$ cat config.mk
export PLATFORM = ihp-sg13g2
export DESIGN_NAME = dahb_lsu
export DESIGN_NICKNAME = d
export VERILOG_FILES = /design/src/rtl/dahb_lsu.sv
export SDC_FILE = /design/constraint.sdc
export NUM_CORES = 1
export LEC_CHECK = 0
export ABC_AREA = 1
export BUFFER_PORTS_ARGS = -buffer_cell sg13g2_buf_1
export CORE_MARGIN = 20
export CORE_UTILIZATION = 51
export CTS_CLUSTER_SIZE = 7
export DETAILED_ROUTE_END_ITERATION = 12
export PLACE_DENSITY_LB_ADDON = 0.2
export SLEW_MARGIN = 10
export SYNTH_ARGS = -nofsm -noshare
export SYNTH_HDL_FRONTEND = slang
export SYNTH_SLANG_ARGS = --single-unit
$ cat constraint.sdc
create_clock -name cpu_clk -period 1.4 [get_ports cpu_clk]
set_input_delay 0.35 -clock cpu_clk [delete_from_list [all_inputs] [get_ports cpu_clk]]
set_output_delay 0.35 -clock cpu_clk [all_outputs]
set_load 0.03 [all_outputs]
$ cat src/rtl/dahb_lsu.sv
`default_nettype none
// ============================================================================
// Module      : dahb_lsu
// Description : Core-side load/store front end for the data AHB master
//               interface. Accepts one load or store at a time, rejects
//               misaligned requests, replicates store data across byte
//               lanes, issues the request to the transaction buffer and, for
//               loads, extracts and extends the returned lane.
// Ports       : cpu_clk/cpu_rst      - clock, synchronous active-high reset
//               mem_*                - request from execute, mem_stall back
//               misalign_exc/exc_addr- alignment exception pulse + address
//               ld_wb_*              - load writeback pulse, index and data
//               DAHB_*               - data AHB master interface pins
// Revision    : 1.0 - initial release
// ============================================================================
module dahb_lsu #(
   parameter int ADDR_WIDTH = 32,
   parameter int DATA_WIDTH = 32
) (
   input  logic                  cpu_clk,
   input  logic                  cpu_rst,
   input  logic                  mem_req,
   input  logic                  mem_we,
   input  logic [1:0]            mem_size,
   input  logic                  mem_unsigned,
   input  logic [ADDR_WIDTH-1:0] mem_addr,
   input  logic [DATA_WIDTH-1:0] mem_wdata,
   input  logic [4:0]            mem_rd,
   output logic                  mem_stall,
   output logic                  misalign_exc,
   output logic [ADDR_WIDTH-1:0] exc_addr,
   output logic                  ld_wb_valid,
   output logic [4:0]            ld_wb_rd,
   output logic [DATA_WIDTH-1:0] ld_wb_data,
   output logic                  DAHB_access,
   output logic [2:0]            DAHB_size,
   output logic                  DAHB_rd0_wr1,
   output logic [ADDR_WIDTH-1:0] DAHB_addr,
   output logic [DATA_WIDTH-1:0] DAHB_write_data,
   input  logic                  DAHB_trans_buffer_full,
   input  logic [DATA_WIDTH-1:0] DAHB_read_data,
   input  logic                  DAHB_read_data_valid
);

   typedef enum logic [1:0] {
      ST_IDLE    = 2'd0,
      ST_ISSUE   = 2'd1,
      ST_WAIT_RD = 2'd2
   } state_t;

   state_t                  state_q, state_d;
   logic                    we_q, we_d;
   logic [2:0]              hsize_q, hsize_d;   // request size, already HSIZE-encoded
   logic                    uns_q, uns_d;
   logic [ADDR_WIDTH-1:0]   addr_q, addr_d;
   logic [DATA_WIDTH-1:0]   wdata_q, wdata_d;   // already lane-replicated
   logic [4:0]              rd_q, rd_d;
   logic                    misalign_exc_q, misalign_exc_d;
   logic [ADDR_WIDTH-1:0]   exc_addr_q, exc_addr_d;
   logic                    ld_wb_valid_q, ld_wb_valid_d;
   logic [4:0]              ld_wb_rd_q, ld_wb_rd_d;
   logic [DATA_WIDTH-1:0]   ld_wb_data_q, ld_wb_data_d;

   logic                    w_misaligned;
   logic [2:0]              w_hsize;
   logic [DATA_WIDTH-1:0]   w_repl;
   logic [7:0]              w_byte;
   logic [15:0]             w_half;
   logic [DATA_WIDTH-1:0]   w_ld_ext;

   // Reserved size 3 collapses to word, so it aligns and transfers as a word.
   always_comb begin
      w_hsize = 3'b010;
      w_repl  = mem_wdata;
      case (mem_size)
         2'd0: begin
            w_hsize = 3'b000;
            w_repl  = {4{mem_wdata[7:0]}};
         end
         2'd1: begin
            w_hsize = 3'b001;
            w_repl  = {2{mem_wdata[15:0]}};
         end
         default: begin
            w_hsize = 3'b010;
            w_repl  = mem_wdata;
         end
      endcase
   end

   assign w_misaligned = ((w_hsize == 3'b001) && mem_addr[0]) ||
                         ((w_hsize == 3'b010) && (mem_addr[1:0] != 2'b00));

   // Lane extraction from the raw HRDATA word using the latched address.
   always_comb begin
      w_byte = DAHB_read_data[7:0];
      case (addr_q[1:0])
         2'd0: w_byte = DAHB_read_data[7:0];
         2'd1: w_byte = DAHB_read_data[15:8];
         2'd2: w_byte = DAHB_read_data[23:16];
         default: w_byte = DAHB_read_data[31:24];
      endcase
      w_half = addr_q[1] ? DAHB_read_data[31:16] : DAHB_read_data[15:0];
      case (hsize_q)
         3'b000:  w_ld_ext = {{24{~uns_q & w_byte[7]}}, w_byte};
         3'b001:  w_ld_ext = {{16{~uns_q & w_half[15]}}, w_half};
         default: w_ld_ext = DAHB_read_data;
      endcase
   end

   always_comb begin
      state_d        = state_q;
      we_d           = we_q;
      hsize_d        = hsize_q;
      uns_d          = uns_q;
      addr_d         = addr_q;
      wdata_d        = wdata_q;
      rd_d           = rd_q;
      misalign_exc_d = 1'b0;
      exc_addr_d     = exc_addr_q;
      ld_wb_valid_d  = 1'b0;
      ld_wb_rd_d     = ld_wb_rd_q;
      ld_wb_data_d   = ld_wb_data_q;
      case (state_q)
         ST_IDLE: begin
            if (mem_req) begin
               if (w_misaligned) begin
                  misalign_exc_d = 1'b1;
                  exc_addr_d     = mem_addr;
               end else begin
                  we_d    = mem_we;
                  hsize_d = w_hsize;
                  uns_d   = mem_unsigned;
                  addr_d  = mem_addr;
                  wdata_d = w_repl;
                  rd_d    = mem_rd;
                  state_d = ST_ISSUE;
               end
            end
         end
         ST_ISSUE: begin
            // Stores are posted; loads wait for the returned data.
            if (!DAHB_trans_buffer_full) begin
               state_d = we_q ? ST_IDLE : ST_WAIT_RD;
            end
         end
         ST_WAIT_RD: begin
            if (DAHB_read_data_valid) begin
               ld_wb_valid_d = 1'b1;
               ld_wb_rd_d    = rd_q;
               ld_wb_data_d  = w_ld_ext;
               state_d       = ST_IDLE;
            end
         end
         default: state_d = ST_IDLE;
      endcase
   end

   always_ff @(posedge cpu_clk) begin
      if (cpu_rst) begin
         state_q        <= ST_IDLE;
         we_q           <= 1'b0;
         hsize_q        <= 3'b000;
         uns_q          <= 1'b0;
         addr_q         <= '0;
         wdata_q        <= '0;
         rd_q           <= 5'd0;
         misalign_exc_q <= 1'b0;
         exc_addr_q     <= '0;
         ld_wb_valid_q  <= 1'b0;
         ld_wb_rd_q     <= 5'd0;
         ld_wb_data_q   <= '0;
      end else begin
         state_q        <= state_d;
         we_q           <= we_d;
         hsize_q        <= hsize_d;
         uns_q          <= uns_d;
         addr_q         <= addr_d;
         wdata_q        <= wdata_d;
         rd_q           <= rd_d;
         misalign_exc_q <= misalign_exc_d;
         exc_addr_q     <= exc_addr_d;
         ld_wb_valid_q  <= ld_wb_valid_d;
         ld_wb_rd_q     <= ld_wb_rd_d;
         ld_wb_data_q   <= ld_wb_data_d;
      end
   end

   assign mem_stall       = (state_q != ST_IDLE);
   assign misalign_exc    = misalign_exc_q;
   assign exc_addr        = exc_addr_q;
   assign ld_wb_valid     = ld_wb_valid_q;
   assign ld_wb_rd        = ld_wb_rd_q;
   assign ld_wb_data      = ld_wb_data_q;
   assign DAHB_access     = (state_q == ST_ISSUE) && !DAHB_trans_buffer_full;
   assign DAHB_size       = hsize_q;
   assign DAHB_rd0_wr1    = we_q;
   assign DAHB_addr       = addr_q;
   assign DAHB_write_data = wdata_q;

endmodule
`default_nettype wire

======== Yosys cells after proc, flatten, opt, wreduce, memory -nomap -nowiden ========
Cells that the tools add are included.
storage, ports and cells
  bits in registers ....................... 147
  latch bits .............................. 0
  RAM bits ................................ 0
  bits in read-only memories .............. 0
  input port bits ......................... 110
  memories ................................ 0
cells by class
  add/subtract/negate cells ............... 0
  multipliers ............................. 0
  divide/modulo/power cells ............... 0
  magnitude comparators ................... 0
  equality and inequality tests ........... 12
  shift operators ......................... 0
  mux-type cells .......................... 13
  bitwise logic cells ..................... 7
  reduce and logical (&&, ||, !) cells .... 17
operator list
  cell                count
  $pmux 32 s2         2
  $pmux 8 s3          1
  $mux 16             1
  $mux 2              5
  $ne 2x2->1 const B  4
  $eq 2x1->1 const B  3
  $eq 3x1->1 const B  2
  $logic_not 2->1     3
  $pmux 2 s3          1
  $reduce_and 3->1    2
  $not 1->1           5
  $eq 2x2->1 const B  2
  $pmux 2 s2          1
  $reduce_and 4->1    1
  $reduce_bool 2->1   2
  $eq 3x2->1 const B  1
  $logic_and 1x1->1   3
  $logic_not 3->1     1
  $reduce_or 3->1     1
  $and 1x1->1         2
  $mux 1              2
  $reduce_and 2->1    1
  $reduce_or 2->1     1
  $logic_not 1->1     1
  $logic_or 1x1->1    1

======== Depth between registers and ports, before layout ========
Gate-level depths: netlist (run 1).
  depth in word-level cells ............... 8
  mapped depth ............................ 9
  gate-level depth less buffers ........... 7

======== Worst setup path before layout (run 1) ========
No wires, ideal clock.
  kind .................................... input to register
  start point ............................. input port mem_size[0]
  end point ............................... register addr_q[0], in the netlist DAHB_addr[0]
  library setup time ...................... 0.127 ns
  arrival time ............................ 0.978 ns
  data required time ...................... 1.273 ns
  setup slack ............................. 0.295 ns
  stages on the path ...................... 9
  buffers on the path ..................... 4
  cells stage by stage .................... buf_4 nor2_2 a21oi_2 nor2b_2 buf_8 buf_16 buf_16 nor2_2 nor3_2
on the way
  word-level cells in the longest chain between the ends .. 7
  elaborated cells between the ends (all ways) .. 10
  those cells by class .................... 3 x eq/ne; 1 x mux; 1 x bitwise; 5 x reduce/logical
RTL lines
  what                                                  line    text
  from (decl)                                           24      input logic [1:0] mem_size,
  $eq 2x1->1 / $logic_not 2->1 (equally long branches)  75      case (mem_size)
  $pmux 2 s2 *                                          75
  $eq 3x1->1 / $eq 3x2->1 (equally long branches)       91, 92
  $logic_and 1x1->1 (on tied branches)                  91, 92
  $logic_or 1x1->1 *                                    91      assign w_misaligned = ((w_hsize == 3'b001) && mem_addr[0]) ||
  $not 1->1 (no source line) *                          n/a
  $reduce_and 3->1 (no source line) *                   n/a
  to (signal assigned)                                  178     addr_q <= addr_d;
  to (decl)                                             55      logic [ADDR_WIDTH-1:0] addr_q, addr_d;
Every way passes the cells marked *; elsewhere a longest branch is shown, timed or not.
A chain may end at the register's enable or synchronous reset.

======== Final worst setup path (run 1) ========
  start point ............................. register addr_q[1], in the netlist DAHB_addr[1]
  end point ............................... output port DAHB_addr[1]
RTL lines
  what       line  text
  to (decl)  38    output logic [ADDR_WIDTH-1:0] DAHB_addr,
No word-level cell between the ends.

==> reports/metrics.csv, run 1 <==
stage;metric;value;unit
power_and_ir_drop;power_density;689;nW/um^2
place;placed_area;16000;sq um
grt;grtUsageTotal;0.106;
worst_setup_path;endpoint_kind;output pin;
grt;overflow;0;
timing;setup_viol;0;
timing;finalCriticalPeriod;1.31;ns
grt;grt_pass1_vias;7069;
clocking;cts_made_buffers;49;
finish;syn2layout_area_growth;34.1;%
die;dieWidth;201;um
power_and_ir_drop;leakagePower;553;nW
timing;drv_fanout;1;
timing;hold_viol;0;
die;tapCellCount;0;
drt;routed_wl;31900;um
place;gp_congestion;0.613;
worst_setup_path;worstPathMaxFanout;8;
die;die-area;40200;sq um
timing;max_freq;763;MHz
flow_run;cap_viol_max_count;0;
finish;nNetsFinal;1404;
clocking;clk_path_buf_depth;3;
grt;grt_antenna_before_repair;0;
timing;worstMarginPinSlew;0.298;ns
drt;wl_per_cell;24.5;um
power_and_ir_drop;ir_worst_vdd;0.0175;V
timing;slew_violations;0;
drt;vias_per_cell;5.16;
status;status;finished with violations;
grt;grt_pass1_wl;48200;um
drt;metal3_length;14700;um
yosys;ys_seq_area_frac;0.544;
drt;drt-pass1-iter-count;5;
worst_setup_path;start_kind;register;
worst_setup_path;required;1.05;ns
die;num_io_pins;251;
clocking;holdBufCountCts;0;
finish;fin_util;0.709;
status;failed_checks;max-fanout violations;
clocking;insertion_delay;0.37;ns
drt;drt-initial-drc-count;353;
place;numPortBuffers;249;
die;core;24800;sq um
drt;final_antenna_net_count;0;
drt;top_layer_used;Metal4;
yosys;syn_area_per_cell;16.5;sq um
yosys;yosysWarnings;1;
drt;num_vias;6743;
clocking;htree_levels;5;
yosys;syn_area;13100;sq um
timing;final.setup_skew;0.00870;ns
timing;slew_headroom;0.881;
die;die_h;201;um
timing;finalCritPeriodShare;0.936;
yosys;netlist_instances;797;
finish;antennaDiodeCount;0;
die;start_util;0.529;
yosys;synthDistinctLibCells;31;
drt;wl_metal4;1040;um
clocking;cts_root_buffer;buf_8;
finish;drive_gt1_frac;0.0957;
place;dp_hpwl;25900;um
worst_setup_path;crit_arrival;0.96;ns
min_path;hold_path_class;primary input to register;
grt;grt_max_degree;17;
yosys;ys_ff_latch;146;
clocking;cts_tree;built;
worst_setup_path;path_class;register to output pin;
drt;drc_errors;0;
finish;post-route-cell-area;17600;sq um
clocking;clk_pin_slew;0.03;ns
timing;fin_hold_ws;0.153;ns
clocking;cts.sinks;146;
drt;wl_metal2;16200;um
die;placementRows;41;
timing;rsz0062_at_grt;false;
[repair_timing]
item	4_1_cts	5_1_grt
endpoints found under the setup margin	26	20
setup buffers	0	1
gates cloned	0	0
resized for setup	4	3
[Yosys cell counts, drive strengths merged]
library cell    n  area share
o21ai         138       0.095
tiehi           1     0.00055
a22oi           3      0.0025
a21oi         167        0.12
nand2          58       0.035
nand3b          1     0.00097
mux2            6      0.0083
and2            7      0.0048
nor3           18       0.016
nand2b          2      0.0014
nor2           41       0.026
inv           119       0.052
a221oi          6      0.0066
buf            60       0.070
nor2b          10      0.0075
dfrbpq        146        0.54
tielo           1     0.00055
nand3          11      0.0076
and3            2      0.0019
[power by group]
part	total (mW)	internal [mW]	switching [mW]
clock network	4.90	3.41	1.48
registers	6.08	5.98	0.100
logic	1.16	0.362	0.802
[cell type report]
type	count	area (sq um)
Inverter	119	680
Multi-Input combinational cell	470	4380
Clock inverter	14	76.2
Clock buffer	49	1500
Fill cell	1211	7220
Tie cell	147	1070
Sequential cell	146	7150
Timing Repair Buffer	361	2760
[routing by layer]
metal | vias up | global-route usage
Metal4 | 0 | 0.00311
Metal5 | - | 0
Metal1 | 3606 | -
Metal3 | 173 | 0.171
Metal2 | 2964 | 0.259
[cell families after synthesis]
| logic type | after synthesis | share of synthesized area |
|---|---|---|
| flip-flops | 146 | 0.544 |
| AND/OR/NAND/NOR | 150 | 0.101 |
| AO/OA/AOI/OAI | 314 | 0.223 |
| multiplexers | 6 | 0.00829 |
| buffers and inverters | 179 | 0.122 |
| other | 2 | 0.00110 |
[critical path, stage by stage (launching register included)]
cell and delay (ns):
dfrbpq_2 0.25, buf_2 0.17, buf_1 0.18
[registers in the layout (all words and copies together), names as in the netlist]
name and count:
ld_wb_data 32, rd_q 5, ld_wb_valid 1, misalign_exc 1, state_q 2, DAHB_size 2
DAHB_addr 32, uns_q 1, DAHB_write_data 32, exc_addr 32, ld_wb_rd 5, DAHB_rd0_wr1 1
[per-stage QoR]
step	std cells	total power, mW	TNS (ns)	worst slack (ns)
3_5_place_dp	1242	7.28	-4.15	-0.176
5_1_grt	1306	12.5	0	0.00392
4_1_cts	1305	12.2	0	0.00208
2_1_floorplan	942	6.92	0	0.295
6_report	1306	12.1	0	0.0900
3_3_place_gp	1240	7.25	0	0.0678
[path summary, 6_finish.rpt]
path	cells past startpoint	endpoint	slack, ns	startpoint
worst max-delay path	2	DAHB_addr[1]	0.09	DAHB_addr[1]
worst min-delay path	3	rd_q[0]	0.15	mem_rd[0]
worst max register to register	9	DAHB_addr[4]	0.11	state_q[0]
worst min register to register	2	exc_addr[29]	0.28	exc_addr[29]
[layout by cell type, fill, tap and decap left out, drive strengths merged, types with 3 or more instances in the layout]
cell,count
nor2,41
buf,410
and2,7
mux2,6
nand2,58
tiehi,146
o21ai,138
nor2b,10
a21oi,167
a22oi,3
dfrbpq,146
inv,133
nand3,11
a221oi,6
nor3,18
Note: power is estimated with default switching activity, not from simulation.
==> run 2, diff against run 1 <==
Settings changed: CORE_UTILIZATION 51 to 47, CTS_BUF_LIST set to sg13g2_buf_8 sg13g2_buf_16, PLACE_DENSITY set to 0.79, PLACE_DENSITY_LB_ADDON 0.2 to not set.
Clock period 1.4 ns to 1.2 ns, I/O delays scaled along.
==> run 2 against run 1 <==
Against the previous run:
- hold slack got worse by 0.060 ns
- critical endpoint is now DAHB_access
- global-route usage decreased by 0.69 points
- largest cell class unchanged
- highest routed layer is now Metal5
- design area increased by 1.4%
- first-iteration DRC count decreased by 11%
- the flow still finishes with violations (max-fanout violations)
- worst setup slack got worse by 0.045 ns
- register-to-register slack got worse by 0.03 ns
- count of clock-buffer cells in the layout unchanged
==> reports/metrics.csv, run 2 (synthesis results as in run 1) <==
stage;metric;value;unit
drt;num_vias;6760;
worst_setup_path;start_kind;register;
place;dp_hpwl;26100;um
worst_setup_path;path_class;register to output pin;
flow_run;cap_viol_max_count;0;
die;tapCellCount;0;
status;failed_checks;max-fanout violations;
grt;grtUsageTotal;0.0991;
die;dieWidth;207;um
drt;final_antenna_net_count;0;
clocking;clk_pin_slew;0.03;ns
finish;syn2layout_area_growth;36.0;%
drt;wl_metal4;595;um
clocking;cts.sinks;146;
drt;drt-initial-drc-count;314;
place;numPortBuffers;249;
die;core;27200;sq um
worst_setup_path;slowest_delay;0.21;ns
worst_setup_path;crit_arrival;0.85;ns
timing;slew_violations;0;
grt;overflow;0;
finish;nNetsFinal;1408;
timing;final.setup_skew;0.00890;ns
drt;wl_per_cell;24.4;um
status;status;finished with violations;
power_and_ir_drop;power_density;797;nW/um^2
die;num_io_pins;251;
grt;grt_pass1_wl;47600;um
place;gp_congestion;0.618;
clocking;cts_tree;built;
drt;vias_per_cell;5.16;
drt;routed_wl;32000;um
power_and_ir_drop;leakagePower;693;nW
worst_setup_path;critical_path.slowest_cell;dfrbpq_2;
worst_setup_path;worstPathMaxFanout;3;
timing;drv_fanout;1;
finish;antennaDiodeCount;0;
clocking;cts_root_buffer;buf_8;
drt;wl_metal2;16700;um
die;die_h;207;um
timing;slew_headroom;0.881;
drt;drt-pass1-iter-count;4;
worst_setup_path;cp_num_buf_inv;2;
grt;grt_max_degree;17;
timing;setup_tns;0;ns
grt;grt_pass1_vias;6902;
finish;drive_gt1_frac;0.116;
timing;hold_viol;0;
timing;setup_viol;0;
drt;drc_errors;0;
place;place_ws;-0.0418;ns
power_and_ir_drop;ir_worst_vdd;0.0150;V
worst_setup_path;required;0.90;ns
die;die-area;42900;sq um
timing;finalCriticalPeriod;1.15;ns
die;start_util;0.484;
finish;final_common_cell;buf_1;
timing;setup_ws;0.0455;ns
finish;layout_common_cells;buf_1 (316), a21oi_1 (158), tiehi (146);
worst_setup_path;endpoint_kind;output pin;
grt;grt_antenna_before_repair;0;
timing;worstMarginPinSlew;0.299;ns
clocking;clk_path_buf_depth;3;
timing;rsz0062_at_grt;true;
drt;metal3_length;14700;um
min_path;hold_path_class;primary input to register;
clocking;holdBufCountCts;0;
worst_setup_path;cp_cell_sequence;inv_8 -> nor3_2 -> buf_8;
clocking;htree_levels;5;
timing;finalCritPeriodShare;0.962;
clocking;insertion_delay;0.37;ns
worst_setup_path;path_delay_family;flip-flops;
clocking;cts_made_buffers;49;
die;placementRows;43;
timing;max_freq;866;MHz
run 2: cell types whose count changed in the layout (fill, tap and decap cells not counted):
cell	before	now
buf_1	335	316
buf_2	17	27
buf_4	4	6
buf_8	38	49
dfrbpq_1	145	141
dfrbpq_2	1	5
run 2: power by group:
group / internal, mW / switching [mW]
clock network: 3.98 / 1.74
logic: 0.471 / 0.947
registers: 6.98 / 0.115
run 2: cell type report:
class / count / area (sq um)
clock buffers: 49 / 1500
clock inverters: 14 / 76.2
fillers: 1345 / 9280
inverters: 119 / 680
multi-input cells: 470 / 4380
flip-flops and latches: 146 / 7160
tie cells: 147 / 1070
repair buffers: 365 / 3000
run 2: worst reg2reg max path, delay by kind of cell, from the launching register on:
| kind | cells | stage delay, ns |
|---|---|---|
| flip-flops | 1 | 0.20 |
| AND/OR/NAND/NOR | 3 | 0.30 |
| AO/OA/AOI/OAI | 2 | 0.16 |
| buffers and inverters | 4 | 0.32 |
run 2: stage by stage:
step	total power [mW]	area [sq um]	std cells	hold WS, ns	utilization
3_5_place_dp	8.54	16200	1243	0.278	0.597
3_3_place_gp	8.51	16200	1243	0.271	0.597
4_1_cts	14.3	17800	1307	0.0765	0.657
2_1_floorplan	8.08	14200	942	0.310	-
6_report	14.2	17900	1310	0.0931	0.658
5_1_grt	14.7	17900	1310	0.0728	0.658
run 2: what timing repair did:
item / 4_1_cts / 5_1_grt
setup buffers: 1 / 3
pin swaps: 1 / 1
endpoints found under the setup margin: 4 / 7
gates resized for setup: 15 / 3
run 2: worst paths after layout:
check / startpoint / end / slack, ns / depth (start not counted)
max reg2reg: state_q[1] / DAHB_write_data[4] / 0.08 / 9
min: mem_we / DAHB_rd0_wr1 / 0.09 / 3
min reg2reg: exc_addr[27] / exc_addr[27] / 0.28 / 2
max: state_q[0] / DAHB_access / 0.05 / 3
run 2: layer usage:
layer	track usage	share of wire
Metal2	0.244	0.52
Metal3	0.161	0.46
Metal4	0.000209	0.019
Metal5	0	0.00019
==> run 3, diff against run 2 <==
Settings changed: CORE_ASPECT_RATIO set to 2.
==> run 3 against run 2 <==
Against the previous run:
- the run still ends with max-fanout violations unresolved
- die area increased by 1.9%
- first-iteration DRC count increased by 39%
- sequential power about the same
- hold slack better by 0.0027 ns
- design area up 1.4%
- sequential share of layout area shrank 0.54 points
- largest cell class unchanged
- highest routed layer is now Metal4
==> reports/metrics.csv, run 3 (synthesis results as in run 1) <==
stage;metric;value;unit
clocking;clk_pin_slew;0.03;ns
finish;nNetsFinal;1424;
power_and_ir_drop;ir_worst_vdd;0.0194;V
worst_setup_path;path_class;register to output pin;
finish;fillCellCount;1347;
worst_setup_path;critical_path.slowest_cell;dfrbpq_2;
status;failed_checks;max-fanout violations;
worst_setup_path;path_delay_family;flip-flops;
power_and_ir_drop;p_sw_frac;0.198;
finish;post-route-cell-area;18100;sq um
place;dp_cells;1254;
die;die-area;43700;sq um
min_path;hold_path_class;primary input to register;
power_and_ir_drop;p_sw;2.83;mW
timing;slew_headroom;0.866;
drt;wl_per_cell;25.6;um
power_and_ir_drop;power_density;789;nW/um^2
finish;final_common_cell;buf_1;
clocking;cts_made_buffers;49;
power_and_ir_drop;seqPwrFrac;0.497;
place;numPortBuffers;249;
timing;slew_violations;0;
timing;drv_fanout;1;
drt;drt-initial-drc-count;435;
die;tapCellCount;0;
finish;finalNonFillerCells;1326;
drt;drc_errors;0;
power_and_ir_drop;combPwrFrac;0.102;
flow_run;cap_viol_max_count;0;
worst_setup_path;cp_cell_sequence;inv_8 -> nor3_2 -> buf_8;
worst_setup_path;start_kind;register;
die;num_io_pins;251;
place;dp_hpwl;27700;um
place;place_ws;-0.161;ns
clocking;clk_path_buf_depth;3;
timing;hold_viol;0;
clocking;cts_root_buffer;buf_8;
timing;final.setup_skew;0.00495;ns
timing;setup_ws;0.0238;ns
drt;vias_per_cell;5.35;
timing;worstMarginPinSlew;0.337;ns
finish;layout_common_cells;buf_1 (321), a21oi_1 (158), tiehi (146);
timing;rsz0062_at_grt;true;
power_and_ir_drop;clockPowerShare;0.401;
worst_setup_path;worstPathMaxFanout;3;
drt;drt-pass1-iter-count;5;
finish;antennaDiodeCount;0;
clocking;htree_levels;5;
clocking;cts_tree;built;
worst_setup_path;endpoint_kind;output pin;
grt;grt_pass1_vias;6855;
grt;overflow;0;
clocking;cts.sinks;146;
die;die_h;276;um
place;gp_congestion;0.604;
worst_setup_path;crit_arrival;0.88;ns
clocking;insertion_delay;0.37;ns
timing;finalCriticalPeriod;1.18;ns
grt;grtUsageTotal;0.103;
die;start_util;0.485;
place;placed_area;16300;sq um
worst_setup_path;slowest_delay;0.21;ns
grt;grt_antenna_before_repair;0;
die;core;27100;sq um
finish;syn2layout_area_growth;37.9;%
power_and_ir_drop;leakagePower;680;nW
worst_setup_path;required;0.90;ns
drt;routed_wl;33900;um
die;dieWidth;158;um
grt;grt_max_degree;17;
worst_setup_path;cp_num_buf_inv;2;
grt;grt_pass1_wl;49900;um
power_and_ir_drop;power.total;14.3;mW
finish;drive_gt1_frac;0.123;
die;placementRows;61;
status;status;finished with violations;
timing;max_freq;850;MHz
power_and_ir_drop;p_int;11.5;mW
drt;num_vias;7091;
finish;fin_util;0.668;
timing;finalCritPeriodShare;0.980;
timing;setup_viol;0;
drt;final_antenna_net_count;0;
run 3: cell count changes in the layout (fill, tap and decap cells not counted):
cell / delta
buf_2: +4
buf_16: +2
buf_1: +5
buf_4: +4
buf_8: +1
run 3: worst paths after layout:
kind | from | to | slack (ns) | cells past startpoint
hold reg to reg | exc_addr[27] | exc_addr[27] | 0.28 | 2
hold / removal | mem_rd[2] | rd_q[2] | 0.1 | 3
setup reg to reg | state_q[0] | DAHB_addr[14] | 0.05 | 9
setup / recovery | state_q[0] | DAHB_access | 0.02 | 3
run 3: power by group through the flow:
stage	Sequential (mW)	Clock, mW	Combinational [mW]
6_report	7.10	5.73	1.46
5_1_grt	7.12	5.99	1.60
4_1_cts	7.11	5.77	1.43
3_5_place_dp	7.15	0	1.41
3_3_place_gp	7.14	0	1.39
2_1_floorplan	7.38	0	0.695
run 3: per-layer routing:
metal | up-vias | wire length [um] | share of wire | track usage
Metal1 | 3655 | - | - | -
Metal4 | 0 | 1940 | 0.057 | 0.00588
Metal2 | 3167 | 17300 | 0.51 | 0.263
Metal3 | 269 | 14700 | 0.43 | 0.154
Metal5 | - | 0 | 0 | 0
run 3: metrics by stage:
step           hold slack (ns)  setup TNS [ns]
2_1_floorplan            0.310               0
3_3_place_gp             0.272          -0.252
3_5_place_dp             0.277           -2.17
4_1_cts                 0.0706        -0.00149
5_1_grt                 0.0658         -0.0479
6_report                0.0959               0
run 3: final cells by class:
type	instances	area, sq um	area share
Clock inverter	14	76.2	0.00421
Inverter	119	680	0.0376
Clock buffer	49	1500	0.0830
Timing Repair Buffer	381	3250	0.179
Tie cell	147	1070	0.0589
Sequential cell	146	7160	0.395
Multi-Input combinational cell	470	4380	0.242
run 3: worst reg2reg max path: cells and delay by family, from the launching register on:
kind	cells	stage delay, ns
buffers and inverters	4	0.36
and+or+nand+nor	3	0.33
DFF	1	0.21
AOI/OAI and AO/OA	2	0.13
run 3: repair_timing:
| action | in CTS | in global routing |
|---|---|---|
| pin swaps | 0 | 1 |
| resized for setup | 13 | 18 |
| hold endpoints to repair | 0 | 0 |
| setup buffers | 0 | 10 |
| endpoints found under the setup margin | 15 | 41 |
| hold buffers | 0 | 0 |
